--- src/rtl/vga_pkg.sv ---
// Shared VGA raster constants and controller state encoding.
// Defaults describe 640x480 at 60 Hz from a 100 MHz system clock.
package vga_pkg;

    localparam int unsigned PIXEL_DIV   = 4;

    localparam int unsigned H_ACTIVE    = 640;
    localparam int unsigned H_FRONT     = 16;
    localparam int unsigned H_SYNC      = 96;
    localparam int unsigned H_BACK      = 48;
    localparam int unsigned H_TOTAL     = H_ACTIVE + H_FRONT + H_SYNC + H_BACK;
    localparam int unsigned HSYNC_START = H_ACTIVE + H_FRONT;
    localparam int unsigned HSYNC_END   = HSYNC_START + H_SYNC - 1;

    localparam int unsigned V_ACTIVE    = 480;
    localparam int unsigned V_FRONT     = 10;
    localparam int unsigned V_SYNC      = 2;
    localparam int unsigned V_BACK      = 33;
    localparam int unsigned V_TOTAL     = V_ACTIVE + V_FRONT + V_SYNC + V_BACK;
    localparam int unsigned VSYNC_START = V_ACTIVE + V_FRONT;
    localparam int unsigned VSYNC_END   = VSYNC_START + V_SYNC - 1;

    localparam int unsigned CNT_W       = 10;
    localparam int unsigned FC_W        = 16;

    typedef enum logic [1:0] {
        IDLE  = 2'd0,
        RUN   = 2'd1,
        DRAIN = 2'd2
    } vga_ctrl_state_t;

endpackage

--- src/rtl/vga_timing_controller_if.sv ---
// Bundle between the VGA register file / pixel datapath and the timing controller.
interface vga_timing_controller_if;

    logic        enable_i;
    logic        pixel_pulse_o;
    logic [9:0]  hcount_o;
    logic [9:0]  vcount_o;
    logic        video_on_o;
    logic        hsync_o;
    logic        vsync_o;
    logic        line_start_o;
    logic        frame_start_o;
    logic        frame_done_o;
    logic [15:0] frame_count_o;
    logic        busy_o;

    modport master (
        input  enable_i,
        output pixel_pulse_o, hcount_o, vcount_o, video_on_o, hsync_o, vsync_o,
        output line_start_o, frame_start_o, frame_done_o, frame_count_o, busy_o
    );

    modport slave (
        output enable_i,
        input  pixel_pulse_o, hcount_o, vcount_o, video_on_o, hsync_o, vsync_o,
        input  line_start_o, frame_start_o, frame_done_o, frame_count_o, busy_o
    );

endinterface

--- src/rtl/vga_pixel_divider.sv ---
// Pixel-rate strobe from the system clock: one pulse every P_DIV cycles while running.
// Counter is held at zero while stopped so the first pulse lands P_DIV cycles after start.
module vga_pixel_divider #(
    parameter int unsigned P_DIV = 4
) (
    input  logic clk_i,
    input  logic rst_i,
    input  logic i_run,
    output logic o_pulse
);

    localparam int unsigned CW = (P_DIV > 2) ? $clog2(P_DIV) : 1;
    localparam logic [CW-1:0] LAST = CW'(P_DIV - 1);

    logic [CW-1:0] r_div_cnt;

    always_ff @(posedge clk_i) begin
        if (rst_i) begin
            r_div_cnt <= '0;
        end else if (!i_run || (r_div_cnt == LAST)) begin
            r_div_cnt <= '0;
        end else begin
            r_div_cnt <= r_div_cnt + CW'(1);
        end
    end

    assign o_pulse = i_run && (r_div_cnt == LAST);

endmodule

--- src/rtl/vga_timing_controller.sv ---
// VGA raster sequencer: run/drain FSM, h/v counters, sync and window decodes.
// Disabling always finishes the current frame before returning to IDLE.
module vga_timing_controller
    import vga_pkg::*;
#(
    parameter int unsigned P_PIXEL_DIV = PIXEL_DIV,
    parameter int unsigned P_H_ACTIVE  = H_ACTIVE,
    parameter int unsigned P_H_FRONT   = H_FRONT,
    parameter int unsigned P_H_SYNC    = H_SYNC,
    parameter int unsigned P_H_BACK    = H_BACK,
    parameter int unsigned P_V_ACTIVE  = V_ACTIVE,
    parameter int unsigned P_V_FRONT   = V_FRONT,
    parameter int unsigned P_V_SYNC    = V_SYNC,
    parameter int unsigned P_V_BACK    = V_BACK
) (
    input  logic                    clk_i,
    input  logic                    rst_i,
    vga_timing_controller_if.master vga
);

    localparam int unsigned H_TOT = P_H_ACTIVE + P_H_FRONT + P_H_SYNC + P_H_BACK;
    localparam int unsigned V_TOT = P_V_ACTIVE + P_V_FRONT + P_V_SYNC + P_V_BACK;

    localparam logic [CNT_W-1:0] H_LAST   = CNT_W'(H_TOT - 1);
    localparam logic [CNT_W-1:0] V_LAST   = CNT_W'(V_TOT - 1);
    localparam logic [CNT_W-1:0] H_ACT    = CNT_W'(P_H_ACTIVE);
    localparam logic [CNT_W-1:0] V_ACT    = CNT_W'(P_V_ACTIVE);
    localparam logic [CNT_W-1:0] HS_START = CNT_W'(P_H_ACTIVE + P_H_FRONT);
    localparam logic [CNT_W-1:0] HS_END   = CNT_W'(P_H_ACTIVE + P_H_FRONT + P_H_SYNC - 1);
    localparam logic [CNT_W-1:0] VS_START = CNT_W'(P_V_ACTIVE + P_V_FRONT);
    localparam logic [CNT_W-1:0] VS_END   = CNT_W'(P_V_ACTIVE + P_V_FRONT + P_V_SYNC - 1);

    vga_ctrl_state_t  r_state;
    vga_ctrl_state_t  w_state_nxt;
    logic [CNT_W-1:0] r_hcount;
    logic [CNT_W-1:0] r_vcount;
    logic [FC_W-1:0]  r_frame_count;
    logic             w_busy;
    logic             w_pixel_pulse;
    logic             w_h_last;
    logic             w_frame_done;

    assign w_busy       = (r_state != IDLE);
    assign w_h_last     = (r_hcount == H_LAST);
    assign w_frame_done = w_pixel_pulse && w_h_last && (r_vcount == V_LAST);

    vga_pixel_divider #(
        .P_DIV (P_PIXEL_DIV)
    ) u_pixel_divider (
        .clk_i   (clk_i),
        .rst_i   (rst_i),
        .i_run   (w_busy),
        .o_pulse (w_pixel_pulse)
    );

    always_ff @(posedge clk_i) begin
        if (rst_i) begin
            r_state <= IDLE;
        end else begin
            r_state <= w_state_nxt;
        end
    end

    // A disable landing on the last pixel of a frame needs no drain.
    always_comb begin
        w_state_nxt = r_state;
        unique case (r_state)
            IDLE:    if (vga.enable_i) w_state_nxt = RUN;
            RUN:     if (!vga.enable_i) w_state_nxt = w_frame_done ? IDLE : DRAIN;
            DRAIN: begin
                if (vga.enable_i) begin
                    w_state_nxt = RUN;
                end else if (w_frame_done) begin
                    w_state_nxt = IDLE;
                end
            end
            default: w_state_nxt = IDLE;
        endcase
    end

    // Raster position advances only on pixel strobes.
    always_ff @(posedge clk_i) begin
        if (rst_i) begin
            r_hcount      <= '0;
            r_vcount      <= '0;
            r_frame_count <= '0;
        end else begin
            if (!w_busy) begin
                r_hcount <= '0;
                r_vcount <= '0;
            end else if (w_pixel_pulse) begin
                if (w_h_last) begin
                    r_hcount <= '0;
                    r_vcount <= (r_vcount == V_LAST) ? '0 : r_vcount + CNT_W'(1);
                end else begin
                    r_hcount <= r_hcount + CNT_W'(1);
                end
            end
            if (w_frame_done) begin
                r_frame_count <= r_frame_count + FC_W'(1);
            end
        end
    end

    assign vga.pixel_pulse_o = w_pixel_pulse;
    assign vga.hcount_o      = r_hcount;
    assign vga.vcount_o      = r_vcount;
    assign vga.busy_o        = w_busy;
    assign vga.video_on_o    = w_busy && (r_hcount < H_ACT) && (r_vcount < V_ACT);
    assign vga.hsync_o       = !(w_busy && (r_hcount >= HS_START) && (r_hcount <= HS_END));
    assign vga.vsync_o       = !(w_busy && (r_vcount >= VS_START) && (r_vcount <= VS_END));
    assign vga.line_start_o  = w_pixel_pulse && (r_hcount == '0) && (r_vcount < V_ACT);
    assign vga.frame_start_o = w_pixel_pulse && (r_hcount == '0) && (r_vcount == '0);
    assign vga.frame_done_o  = w_frame_done;
    assign vga.frame_count_o = r_frame_count;

endmodule

--- src/flat_wrapper.sv ---
// flat-port wrapper written by rule: the top's interface ports become plain ports
module vga_timing_controller_flat import vga_pkg::*;
#(
    parameter int unsigned P_PIXEL_DIV = PIXEL_DIV,
    parameter int unsigned P_H_ACTIVE  = H_ACTIVE,
    parameter int unsigned P_H_FRONT   = H_FRONT,
    parameter int unsigned P_H_SYNC    = H_SYNC,
    parameter int unsigned P_H_BACK    = H_BACK,
    parameter int unsigned P_V_ACTIVE  = V_ACTIVE,
    parameter int unsigned P_V_FRONT   = V_FRONT,
    parameter int unsigned P_V_SYNC    = V_SYNC,
    parameter int unsigned P_V_BACK    = V_BACK
)
  (clk_i, rst_i, vga_enable_i, vga_pixel_pulse_o, vga_hcount_o, vga_vcount_o, vga_video_on_o, vga_hsync_o, vga_vsync_o, vga_line_start_o, vga_frame_start_o, vga_frame_done_o, vga_frame_count_o, vga_busy_o);
  vga_timing_controller_if vga_i ();
  input  logic clk_i;
  input  logic rst_i;
  input wire logic [$bits(vga_i.enable_i)-1:0] vga_enable_i;
  output wire logic [$bits(vga_i.pixel_pulse_o)-1:0] vga_pixel_pulse_o;
  output wire logic [$bits(vga_i.hcount_o)-1:0] vga_hcount_o;
  output wire logic [$bits(vga_i.vcount_o)-1:0] vga_vcount_o;
  output wire logic [$bits(vga_i.video_on_o)-1:0] vga_video_on_o;
  output wire logic [$bits(vga_i.hsync_o)-1:0] vga_hsync_o;
  output wire logic [$bits(vga_i.vsync_o)-1:0] vga_vsync_o;
  output wire logic [$bits(vga_i.line_start_o)-1:0] vga_line_start_o;
  output wire logic [$bits(vga_i.frame_start_o)-1:0] vga_frame_start_o;
  output wire logic [$bits(vga_i.frame_done_o)-1:0] vga_frame_done_o;
  output wire logic [$bits(vga_i.frame_count_o)-1:0] vga_frame_count_o;
  output wire logic [$bits(vga_i.busy_o)-1:0] vga_busy_o;
  assign vga_i.enable_i = vga_enable_i;
  assign vga_pixel_pulse_o = vga_i.pixel_pulse_o;
  assign vga_hcount_o = vga_i.hcount_o;
  assign vga_vcount_o = vga_i.vcount_o;
  assign vga_video_on_o = vga_i.video_on_o;
  assign vga_hsync_o = vga_i.hsync_o;
  assign vga_vsync_o = vga_i.vsync_o;
  assign vga_line_start_o = vga_i.line_start_o;
  assign vga_frame_start_o = vga_i.frame_start_o;
  assign vga_frame_done_o = vga_i.frame_done_o;
  assign vga_frame_count_o = vga_i.frame_count_o;
  assign vga_busy_o = vga_i.busy_o;
  vga_timing_controller #(.P_PIXEL_DIV(P_PIXEL_DIV), .P_H_ACTIVE(P_H_ACTIVE), .P_H_FRONT(P_H_FRONT), .P_H_SYNC(P_H_SYNC), .P_H_BACK(P_H_BACK), .P_V_ACTIVE(P_V_ACTIVE), .P_V_FRONT(P_V_FRONT), .P_V_SYNC(P_V_SYNC), .P_V_BACK(P_V_BACK)) u_core (.clk_i(clk_i), .rst_i(rst_i), .vga(vga_i));
endmodule
--- config.mk ---
export PLATFORM = ihp-sg13g2
export DESIGN_NAME = vga_timing_controller_flat
export DESIGN_NICKNAME = d
export VERILOG_FILES = /design/src/rtl/vga_pkg.sv /design/src/rtl/vga_timing_controller_if.sv /design/src/rtl/vga_pixel_divider.sv /design/src/rtl/vga_timing_controller.sv /design/src/flat_wrapper.sv
export SDC_FILE = /design/constraint.sdc
export NUM_CORES = 1
export LEC_CHECK = 0
export BUFFER_PORTS_ARGS = -buffer_cell sg13g2_buf_2
export CAP_MARGIN = 0
export CORE_MARGIN = 20
export CORE_UTILIZATION = 38
export CTS_CLUSTER_SIZE = 8
export DETAILED_ROUTE_END_ITERATION = 16
export PLACE_DENSITY_LB_ADDON = 0.15
export SLEW_MARGIN = 20
export SYNTH_ARGS = -nofsm -noshare
export SYNTH_HDL_FRONTEND = slang
export SYNTH_SLANG_ARGS = --single-unit
--- constraint.sdc ---
create_clock -name clk_i -period 3.8 [get_ports clk_i]
set_input_delay 0.19 -clock clk_i [delete_from_list [all_inputs] [get_ports clk_i]]
set_output_delay 0.19 -clock clk_i [all_outputs]
set_load 0.01 [all_outputs]
==> run_results.csv, run 1 <==
group,metric,value,unit
route,antenna_left,0,
grt,grt_pass1_wl,12150,µm
clock_tree,worstSkewPairLatency,220,ps
route,wl,7555,µm
worst_setup_path,r2r_start,"u_core.u_pixel_divider.r_div_cnt[0]",
logic_synthesis,ys_top_cells_by_area,"dfrbpq_1 (50%), or3_1 (5.5%), nor2_1 (4.8%)",
worst_setup_path,endpoint,"u_core.vga.frame_count_o[6]",
timing,maxSlewHeadroom,86.02,%
grt,gr-total-overflow,0,
timing,fin_ws,2247,ps
floorplanning,io_pins,47,
worst_setup_path,path_class,"flip-flop to flip-flop",
route,post_drt_via_cell_ratio,5.621,
timing,grt_setup_unrepaired,"no",
logic_synthesis,ys_ff_latch,40,
logic_synthesis,yosys.cell_types.count,28,
worst_setup_path,critPathLaunchType,"flip-flop",
clock_tree,clock-sinks,40,
timing,clock.fmax,643.9,MHz
clock_tree,cts_buffers,9,
worst_setup_path,critical_path.startpoint,"u_core.u_pixel_divider.r_div_cnt[0]",
timing,worst_pin_slew,350.5,ps
placement,portBuffers,46,
outcome,status,"complete, no violations",
floorplanning,num_rows,26,
cells_and_area,nNetsFinal,340,
logic_synthesis,synth_most_common_cell,"dfrbpq_1",
worst_setup_path,rr_worst_depth,6,
logic_synthesis,synth_common_cells,"dfrbpq_1 (40), nor2_1 (26), a21oi_1 (20), o21ai_1 (19)",
clock_tree,tritoncts,"done",
route,drtPass1Iterations,4,
grt,grt_max_degree,9,
cells_and_area,drive_gt1_share,17.61,%
placement,hpwlAfterDp,6041,µm
route,wl_metal4,32,µm
clock_tree,htreeDepth,3,
floorplanning,fp.dieW,141.5,µm
cells_and_area,syn_to_final_growth,21.51,%
logic_synthesis,synth_warnings,1,
clock_tree,cts_setup_buffers,0,
clock_tree,path_clk_slew,40,ps
worst_setup_path,crit_fanout,8,
worst_setup_path,worst-endpoint-arrival,1650,ps
logic_synthesis,synthFlopType,"dfrbpq_1",
timing,period_share,40.87,%
power,irDropWorstVdd,1335,µV
worst_setup_path,r2r_end,"u_core.vga.frame_count_o[6]",
floorplanning,core_area,0.009954,mm²
power,leakage,333.8,nW
worst_setup_path,r2r_slack,2250,ps
clock_tree,cts_resized,0,
clock_tree,cts.path.max_buffers,2,
timing,period_needed,1553,ps
route,drtIter0Drc,98,
route,metal2_length,4150,µm
clock_tree,root_buffer,"buf_4",
worst_hold_path,hold_class,"input port to flip-flop",
logic_synthesis,synth.top_cell.area_share,50.07,%
timing,slew_viol_final,0,
route,wl_per_cell,22.55,µm
logic_synthesis,ys_seq_area_share,50.07,%
cells_and_area,utilization,47.78,%
worst_setup_path,crit_required,3900,ps
timing,finalHoldViolCount,0,
timing,finalSetupViolCount,0,
floorplanning,dieArea,0.02002,mm²
route,drcViolationCount,0,
timing,fanout_violations,0,
grt,grt_usage,5.434,%
worst_hold_path,hold_path.startpoint,"rst_i",
logic_synthesis,netlist_instances,238,
placement,place_ws,2269,ps
floorplanning,taps,0,
route,vias,1883,
cells_and_area,n_antenna_cell,0,
logic_synthesis,synthesis.area,0.003914,mm²
worst_setup_path,endpoint_kind,"flip-flop",
timing,clock_skew,3.436,ps
run,cap_violations,0,
clock_tree,cts_hold_buffers,0,
logic_synthesis,yosysTopAreaCell,"dfrbpq_1",
route,metal3_length,3372,µm
timing,fin_setup_tns,0,ps
power,power.density,160.7,mW/mm²
grt,grt_antenna_before_repair,0,
floorplanning,start_util,39.32,%
logic_synthesis,synth_area_per_cell,16.44,µm²
grt,grt_pass1_vias,1915,
floorplanning,die_h,141.5,µm
placement,finalWeightedCongestion,0.4908,
-- critical path: stages, from the launching register on --
cell,delay [ps]
dfrbpq_1,220
nand2_2,120
nor4_2,290
nand3_1,340
buf_1,210
or3_1,170
a21oi_1,70
-- worst min path at each step --
stage          slack (ps)  cells past startpoint                           to
3_5_place_dp          270                      1            u_core.r_state[0]
5_1_grt               110                      2  u_core.vga.frame_count_o[2]
4_1_cts               110                      2  u_core.vga.frame_count_o[2]
3_3_place_gp          270                      1            u_core.r_state[0]
2_1_floorplan         260                      1            u_core.r_state[0]
6_report              110                      2  u_core.vga.frame_count_o[2]
-- per-stage QoR --
stage	hold WS (ps)	total power, mW	std cells	cell area (µm²)
3_5_place_dp	268.5	0.5937	326	4625
2_1_floorplan	259.4	0.5886	277	4197
5_1_grt	108.5	0.7883	335	4756
4_1_cts	105.6	0.7720	335	4756
6_report	110.3	0.7643	335	4756
3_3_place_gp	266.1	0.5937	326	4625
-- cells by family after synthesis --
kind of cell           share of synthesized area, %
AO/OA/AOI/OAI                                 9.040
AND/OR/NAND/NOR                               29.90
buffers and inverters                         3.199
multiplexers                                 0.9272
other                                        0.1854
flip-flops                                    50.07
XOR/XNOR                                      6.676
-- sequential cells by signal (all words and copies together) (netlist names) --
name and count:
u_core.r_state 2, u_core.vga.frame_count_o 16, u_core.u_pixel_divider.r_div_cnt 2, u_core.vga.vcount_o 10, u_core.vga.hcount_o 10
-- power breakdown --
group	switching (mW)	total (mW)	internal, mW
Sequential	0.000922	0.571	0.570
Combinational	0.0120	0.0160	0.00397
Clock	0.0903	0.177	0.0867
-- placed cells by master (no fill, tap or decap) --
cell	count
buf_1	12
nand3b_1	1
nand2_2	1
nand4_1	13
o21ai_1	19
inv_1	9
nor3_2	1
dfrbpq_1	40
tiehi	40
or3_1	17
nor2b_1	4
buf_2	46
xor2_1	12
and3_1	2
nor4_1	5
and2_1	5
nand2b_1	5
nand3_1	17
nor4_2	2
nor3_1	6
buf_4	9
nand2_1	9
or2_1	5
nor2_1	26
xnor2_1	6
a21oi_1	20
mux2_1	2
or4_1	1
-- final cells by class --
cell class	count	area (µm²)
fill	631	5198
tie	40	290.3
timing repair buffer	58	504.4
multi-input combinational	179	1822
sequential	40	1960
clock buffer	9	130.6
inverter	9	48.99
-- routing by layer --
metal / up-vias / global-route usage, % / part of all wire, %
Metal1: 1024 / - / -
Metal2: 842 / 13.72 / 55
Metal3: 17 / 8.634 / 45
Metal4: 0 / 0 / 0.42
Metal5: - / 0 / 0
(Power assumes the default switching activity.)
==> run 2, diff against run 1 <==
- ABC_AREA: unset -> 1
- clock period: 3.8 -> 1.6 ns (I/O delays scaled with it)
==> run 2 against run 1 <==
Effect of this change: cell area is essentially flat; wire length shrank 4.5%; via count shrank 1.8%; critical path type unchanged; largest power group unchanged.
==> run_results.csv, run 2 <==
group,metric,value,unit
floorplanning,fp.dieW,140.4,µm
grt,grt_pass1_vias,1967,
cells_and_area,syn_to_final_growth,24.32,%
timing,clock.fmax,691.6,MHz
power,power.density,381.7,mW/mm²
timing,period_share,90.37,%
worst_setup_path,rr_worst_depth,10,
run,cap_violations,0,
timing,period_needed,1446,ps
worst_setup_path,slowest_stage,"dfrbpq_1",
clock_tree,htreeDepth,3,
cells_and_area,drive_gt1_share,22.10,%
clock_tree,root_buffer,"buf_4",
clock_tree,cts.path.max_buffers,2,
floorplanning,dieArea,0.01970,mm²
timing,maxSlewHeadroom,88.42,%
timing,timing.hold.ws,23.65,ps
timing,finalSetupViolCount,0,
route,drtIter0Drc,87,
placement,portBuffers,46,
outcome,status,"complete, no violations",
route,vias,1850,
worst_hold_path,hold_path_depth,2,
grt,gr-total-overflow,0,
cells_and_area,largest_reg_flops,16,
clock_tree,tritoncts,"done",
floorplanning,die_h,140.4,µm
grt,grt_antenna_before_repair,0,
route,drtPass1Iterations,4,
logic_synthesis,ys_top_cells_by_area,"dfrbpq_1 (51%), nor3_1 (8.5%), nor2_1 (6.6%)",
worst_setup_path,crit_family,"simple AND/OR/NAND/NOR gates",
placement,finalWeightedCongestion,0.4923,
worst_hold_path,hold_end,"u_core.vga.frame_count_o[4]",
route,post_drt_via_cell_ratio,5.110,
cells_and_area,mostFrequentLayoutCells,"buf_2 (48), dfrbpq_1 (40), tiehi (40)",
route,antenna_left,0,
worst_setup_path,cpMostUsedCell,"nand2_2",
worst_setup_path,critPathLaunchType,"flip-flop",
floorplanning,core_area,0.009435,mm²
cells_and_area,stdcell_count,362,
timing,finalHoldViolCount,0,
worst_setup_path,endpoint_kind,"flip-flop",
worst_setup_path,crit_required,1700,ps
worst_setup_path,r2r_start,"u_core.u_pixel_divider.r_div_cnt[0]",
logic_synthesis,synthFlopType,"dfrbpq_1",
logic_synthesis,synthesis.area,0.003827,mm²
worst_setup_path,r2r_end,"u_core.vga.frame_count_o[10]",
cells_and_area,final_common_cell,"buf_2",
power,leakage,303.7,nW
timing,fin_setup_tns,0,ps
timing,clock_skew,4.830,ps
worst_hold_path,hold_class,"input port to flip-flop",
floorplanning,start_util,40.56,%
cells_and_area,nNetsFinal,367,
clock_tree,path_clk_slew,40,ps
logic_synthesis,synth_common_cells,"dfrbpq_1 (40), inv_1 (38), nor3_1 (36), nor2_1 (35), nand2_1 (27)",
logic_synthesis,synth_most_common_cell,"dfrbpq_1",
floorplanning,num_rows,25,
worst_setup_path,r2r_slack,150,ps
route,highest_layer,"Metal4",
placement,place_ws,140.9,ps
clock_tree,clock-sinks,40,
worst_setup_path,worst-endpoint-arrival,1550,ps
grt,grt_max_degree,9,
clock_tree,worstSkewPairLatency,220,ps
route,drcViolationCount,0,
route,wl,7214,µm
logic_synthesis,yosys.cell_types.count,26,
cells_and_area,n_antenna_cell,0,
route,metal2_length,3787,µm
placement,place_inst,347,
worst_setup_path,path_cells,"nand2_2, nor2_2, nand2_2, nor4_2, nand2_2, nor2_2, nand2_2, nor3_2, nor2_1, nor3_2",
grt,grt_usage,5.317,%
grt,grt_pass1_wl,11690,µm
worst_hold_path,hold_path.startpoint,"rst_i",
worst_setup_path,path_buf_inv,0,
timing,grt_setup_unrepaired,"no",
logic_synthesis,ys_seq_area_share,51.21,%
route,wl_metal4,74,µm
floorplanning,io_pins,47,
logic_synthesis,ys_ff_latch,40,
timing,slew_viol_final,0,
logic_synthesis,synth_area_per_cell,14.89,µm²
logic_synthesis,netlist_instances,257,
worst_setup_path,path_class,"flip-flop to flip-flop",
logic_synthesis,synth.top_cell.area_share,51.21,%
worst_setup_path,crit_fanout,6,
floorplanning,taps,0,
timing,worst_pin_slew,290.4,ps
timing,fin_ws,154.0,ps
route,wl_per_cell,19.93,µm
logic_synthesis,yosysTopAreaCell,"dfrbpq_1",
route,metal3_length,3352,µm
clock_tree,cts_buffers,9,
timing,fanout_violations,0,
power,irDropWorstVdd,3166,µV
worst_setup_path,cpPeakStageDelay,210,ps
placement,hpwlAfterDp,5740,µm
logic_synthesis,synth_warnings,1,
==> run 2: cell count changes after synthesis, moves of 5 or more <==
| cell | before | now |
|---|---|---|
| inv_1 | 9 | 38 |
| o21ai_1 | 19 | 2 |
| nand4_1 | 13 | 3 |
| nand2_2 | 1 | 6 |
| nand2_1 | 9 | 27 |
| nor2_1 | 26 | 35 |
| xor2_1 | 12 | 3 |
| nor3_1 | 6 | 36 |
| a21oi_1 | 20 | 14 |
| or3_1 | 17 | 0 |
| or2_1 | 5 | 0 |
==> run 2: cells by family after synthesis <==
| logic type | Yosys count | share of synthesized area [%] |
|---|---|---|
| simple gates | 146 | 34.42 |
| flops | 40 | 51.21 |
| xor+xnor | 9 | 3.414 |
| buf+inv | 44 | 6.638 |
| other cells | 1 | 0.1897 |
| compound gates | 17 | 4.125 |
==> run 2: worst max-delay path by stage <==
stage          depth (start not counted)  slack (ps)                           end                                 from
2_1_floorplan                          8         270  u_core.vga.frame_count_o[10]               u_core.vga.hcount_o[8]
3_3_place_gp                          10         170        u_core.vga.vcount_o[8]               u_core.vga.hcount_o[1]
4_1_cts                               10         120  u_core.vga.frame_count_o[15]          u_core.vga.frame_count_o[0]
3_5_place_dp                          10         140  u_core.vga.frame_count_o[15]          u_core.vga.frame_count_o[0]
5_1_grt                               10          10  u_core.vga.frame_count_o[10]  u_core.u_pixel_divider.r_div_cnt[0]
6_report                              10         150  u_core.vga.frame_count_o[10]  u_core.u_pixel_divider.r_div_cnt[0]
==> run 2: stage by stage <==
stage	power [mW]	instance area [µm²]	utilization (%)
5_1_grt	1.882	4757	50.42
4_1_cts	1.834	4712	49.94
6_report	1.816	4757	50.42
3_3_place_gp	1.409	4565	48.38
3_5_place_dp	1.409	4565	48.38
2_1_floorplan	1.396	4110	-
==> run 2: per-layer routing <==
layer | up-vias | global-route usage (%)
Metal3 | 18 | 8.819
Metal1 | 1036 | -
Metal2 | 796 | 12.93
Metal5 | - | 0
Metal4 | 0 | 0
==> run 2: report_power, final <==
group	switching (mW)	internal (mW)
Clock	0.215	0.206
Combinational	0.0290	0.0102
Sequential	0.00164	1.35
Total	0.246	1.57
==> run 2: area by class of cell <==
| type | instances | area, µm² |
|---|---|---|
| Fill cell | 587 | 4678 |
| Tie cell | 40 | 290.3 |
| Multi-Input combinational cell | 172 | 1613 |
| Inverter | 41 | 232.2 |
| Sequential cell | 40 | 1960 |
| Timing Repair Buffer | 60 | 531.6 |
| Clock buffer | 9 | 130.6 |
==> run 2: repair_timing <==
item | 4_1_cts | 5_1_grt
resized for setup | 0 | 1
endpoints found under the setup margin | 0 | 5
hold endpoints to repair | 1 | 0
hold buffers | 1 | 0
setup buffers | 0 | 5
==> run 3, diff against run 2 <==
- RECOVER_POWER: unset -> 100
==> run 3 against run 2 <==
Effect of this change: clock power barely moved; wire length fell by 0.26%; hold slack got worse by 1.8 ps; via count did not move; critical endpoint is now u_core.vga.vcount_o[8]; largest power group unchanged.
==> run_results.csv, run 3 (synthesized netlist as in run 2, its figures left out) <==
group,metric,value,unit
timing,finalSetupViolCount,0,
timing,fin_ws,153.3,ps
route,vias,1850,
cells_and_area,syn_to_final_growth,22.05,%
timing,finalHoldViolCount,0,
route,drcViolationCount,0,
worst_setup_path,critPathLaunchType,"flip-flop",
grt,grt_max_degree,9,
timing,fanout_violations,0,
worst_setup_path,crit_required,1700,ps
power,power.density,388.6,mW/mm²
floorplanning,fp.dieW,140.4,µm
cells_and_area,stdcell_count,362,
worst_setup_path,crit_fanout,6,
timing,clock.fmax,691.2,MHz
clock_tree,root_buffer,"buf_4",
timing,worst_pin_slew,286.5,ps
route,post_drt_via_cell_ratio,5.110,
placement,portBuffers,46,
worst_setup_path,worst-endpoint-arrival,1550,ps
grt,grt_antenna_before_repair,0,
floorplanning,start_util,40.56,%
placement,hpwlAfterDp,5740,µm
clock_tree,tritoncts,"done",
clock_tree,cts.path.max_buffers,2,
placement,finalWeightedCongestion,0.4923,
floorplanning,taps,0,
cells_and_area,mostFrequentLayoutCells,"buf_1 (56), dfrbpq_1 (40), tiehi (40)",
grt,grt_pass1_vias,1967,
clock_tree,cts_buffers,9,
clock_tree,worstSkewPairLatency,230,ps
timing,fin_setup_tns,0,ps
floorplanning,io_pins,47,
clock_tree,htreeDepth,3,
worst_setup_path,path_class,"flip-flop to flip-flop",
floorplanning,die_h,140.4,µm
floorplanning,dieArea,0.01970,mm²
timing,timing.hold.ws,21.88,ps
grt,grt_usage,5.317,%
route,drtPass1Iterations,4,
placement,place_inst,347,
timing,slew_viol_final,0,
floorplanning,num_rows,25,
worst_setup_path,endpoint_kind,"flip-flop",
cells_and_area,drive_gt1_share,9.116,%
cells_and_area,final_common_cell,"buf_1",
floorplanning,core_area,0.009435,mm²
timing,clock_skew,4.665,ps
route,drtIter0Drc,80,
clock_tree,path_clk_slew,40,ps
route,antenna_left,0,
run,cap_violations,0,
route,wl_per_cell,19.88,µm
timing,maxSlewHeadroom,88.57,%
route,wl,7195,µm
cells_and_area,largest_reg_flops,16,
power,leakage,301.3,nW
worst_hold_path,hold_class,"input port to flip-flop",
timing,period_needed,1447,ps
cells_and_area,n_antenna_cell,0,
timing,grt_setup_unrepaired,"no",
cells_and_area,nNetsFinal,367,
timing,period_share,90.42,%
grt,gr-total-overflow,0,
placement,place_ws,140.9,ps
outcome,status,"complete, no violations",
grt,grt_pass1_wl,11690,µm
power,irDropWorstVdd,3277,µV
clock_tree,clock-sinks,40,
## run 3: cell types whose count changed in the layout (fill, tap and decap cells not counted)
| cell | delta |
|---|---|
| buf_1 | +45 |
| inv_2 | -1 |
| nor2_2 | -1 |
| buf_2 | -45 |
| nor2_1 | +1 |
| inv_1 | +1 |
## run 3: through the flow
stage	total power [mW]	area [µm²]	util [%]
after detailed placement	1.409	4565	48.38
final	1.815	4670	49.50
after CTS	1.834	4712	49.94
after global routing	1.880	4670	49.50
after floorplan	1.396	4110	-
after global placement	1.409	4565	48.38
## run 3: routing by layer
metal	routed length, µm	GRT usage, %	vias up
Metal1	-	-	1037
Metal4	73	0	0
Metal5	0	0	-
Metal2	3774	12.93	803
Metal3	3347	8.819	10
## run 3: final timing paths
kind                            cells past startpoint                                 from                             endpoint  slack (ps)
worst max-delay path                               10  u_core.u_pixel_divider.r_div_cnt[0]               u_core.vga.vcount_o[8]         150
worst min-delay path                                2                                rst_i          u_core.vga.frame_count_o[4]          20
worst max register to register                     10  u_core.u_pixel_divider.r_div_cnt[0]               u_core.vga.vcount_o[8]         150
worst min register to register                      1  u_core.u_pixel_divider.r_div_cnt[0]  u_core.u_pixel_divider.r_div_cnt[0]         280
## run 3: what timing repair did
item,in CTS,in global routing
setup buffers,0,5
hold endpoints to repair,1,0
endpoints found under the setup margin,0,5
hold buffers,1,0
gates resized for setup,0,1
## run 3: cell type report
cell class | instances | area (µm²)
clock buffers | 9 | 130.6
fillers | 612 | 4765
inverters | 41 | 230.4
multi-input cells | 172 | 1609
flip-flops and latches | 40 | 1960
tie cells | 40 | 290.3
repair buffers | 60 | 450.0
## run 3: where the power goes
part           switching, mW  internal [mW]  total, mW
Sequential           0.00143           1.35       1.36
Combinational         0.0290        0.00876     0.0377
Clock                  0.216          0.206      0.422
Total                  0.246           1.57       1.81
## run 3: worst max-delay path, cell delays in order, from the launching register on
cell	delay [ps]
dfrbpq_1	210
nand2_2	80
nor2_2	140
inv_1	120
nor4_2	200
inv_1	100
nor3_2	120
nand2_2	90
nor3_2	110
xnor2_1	110
nor2_1	40
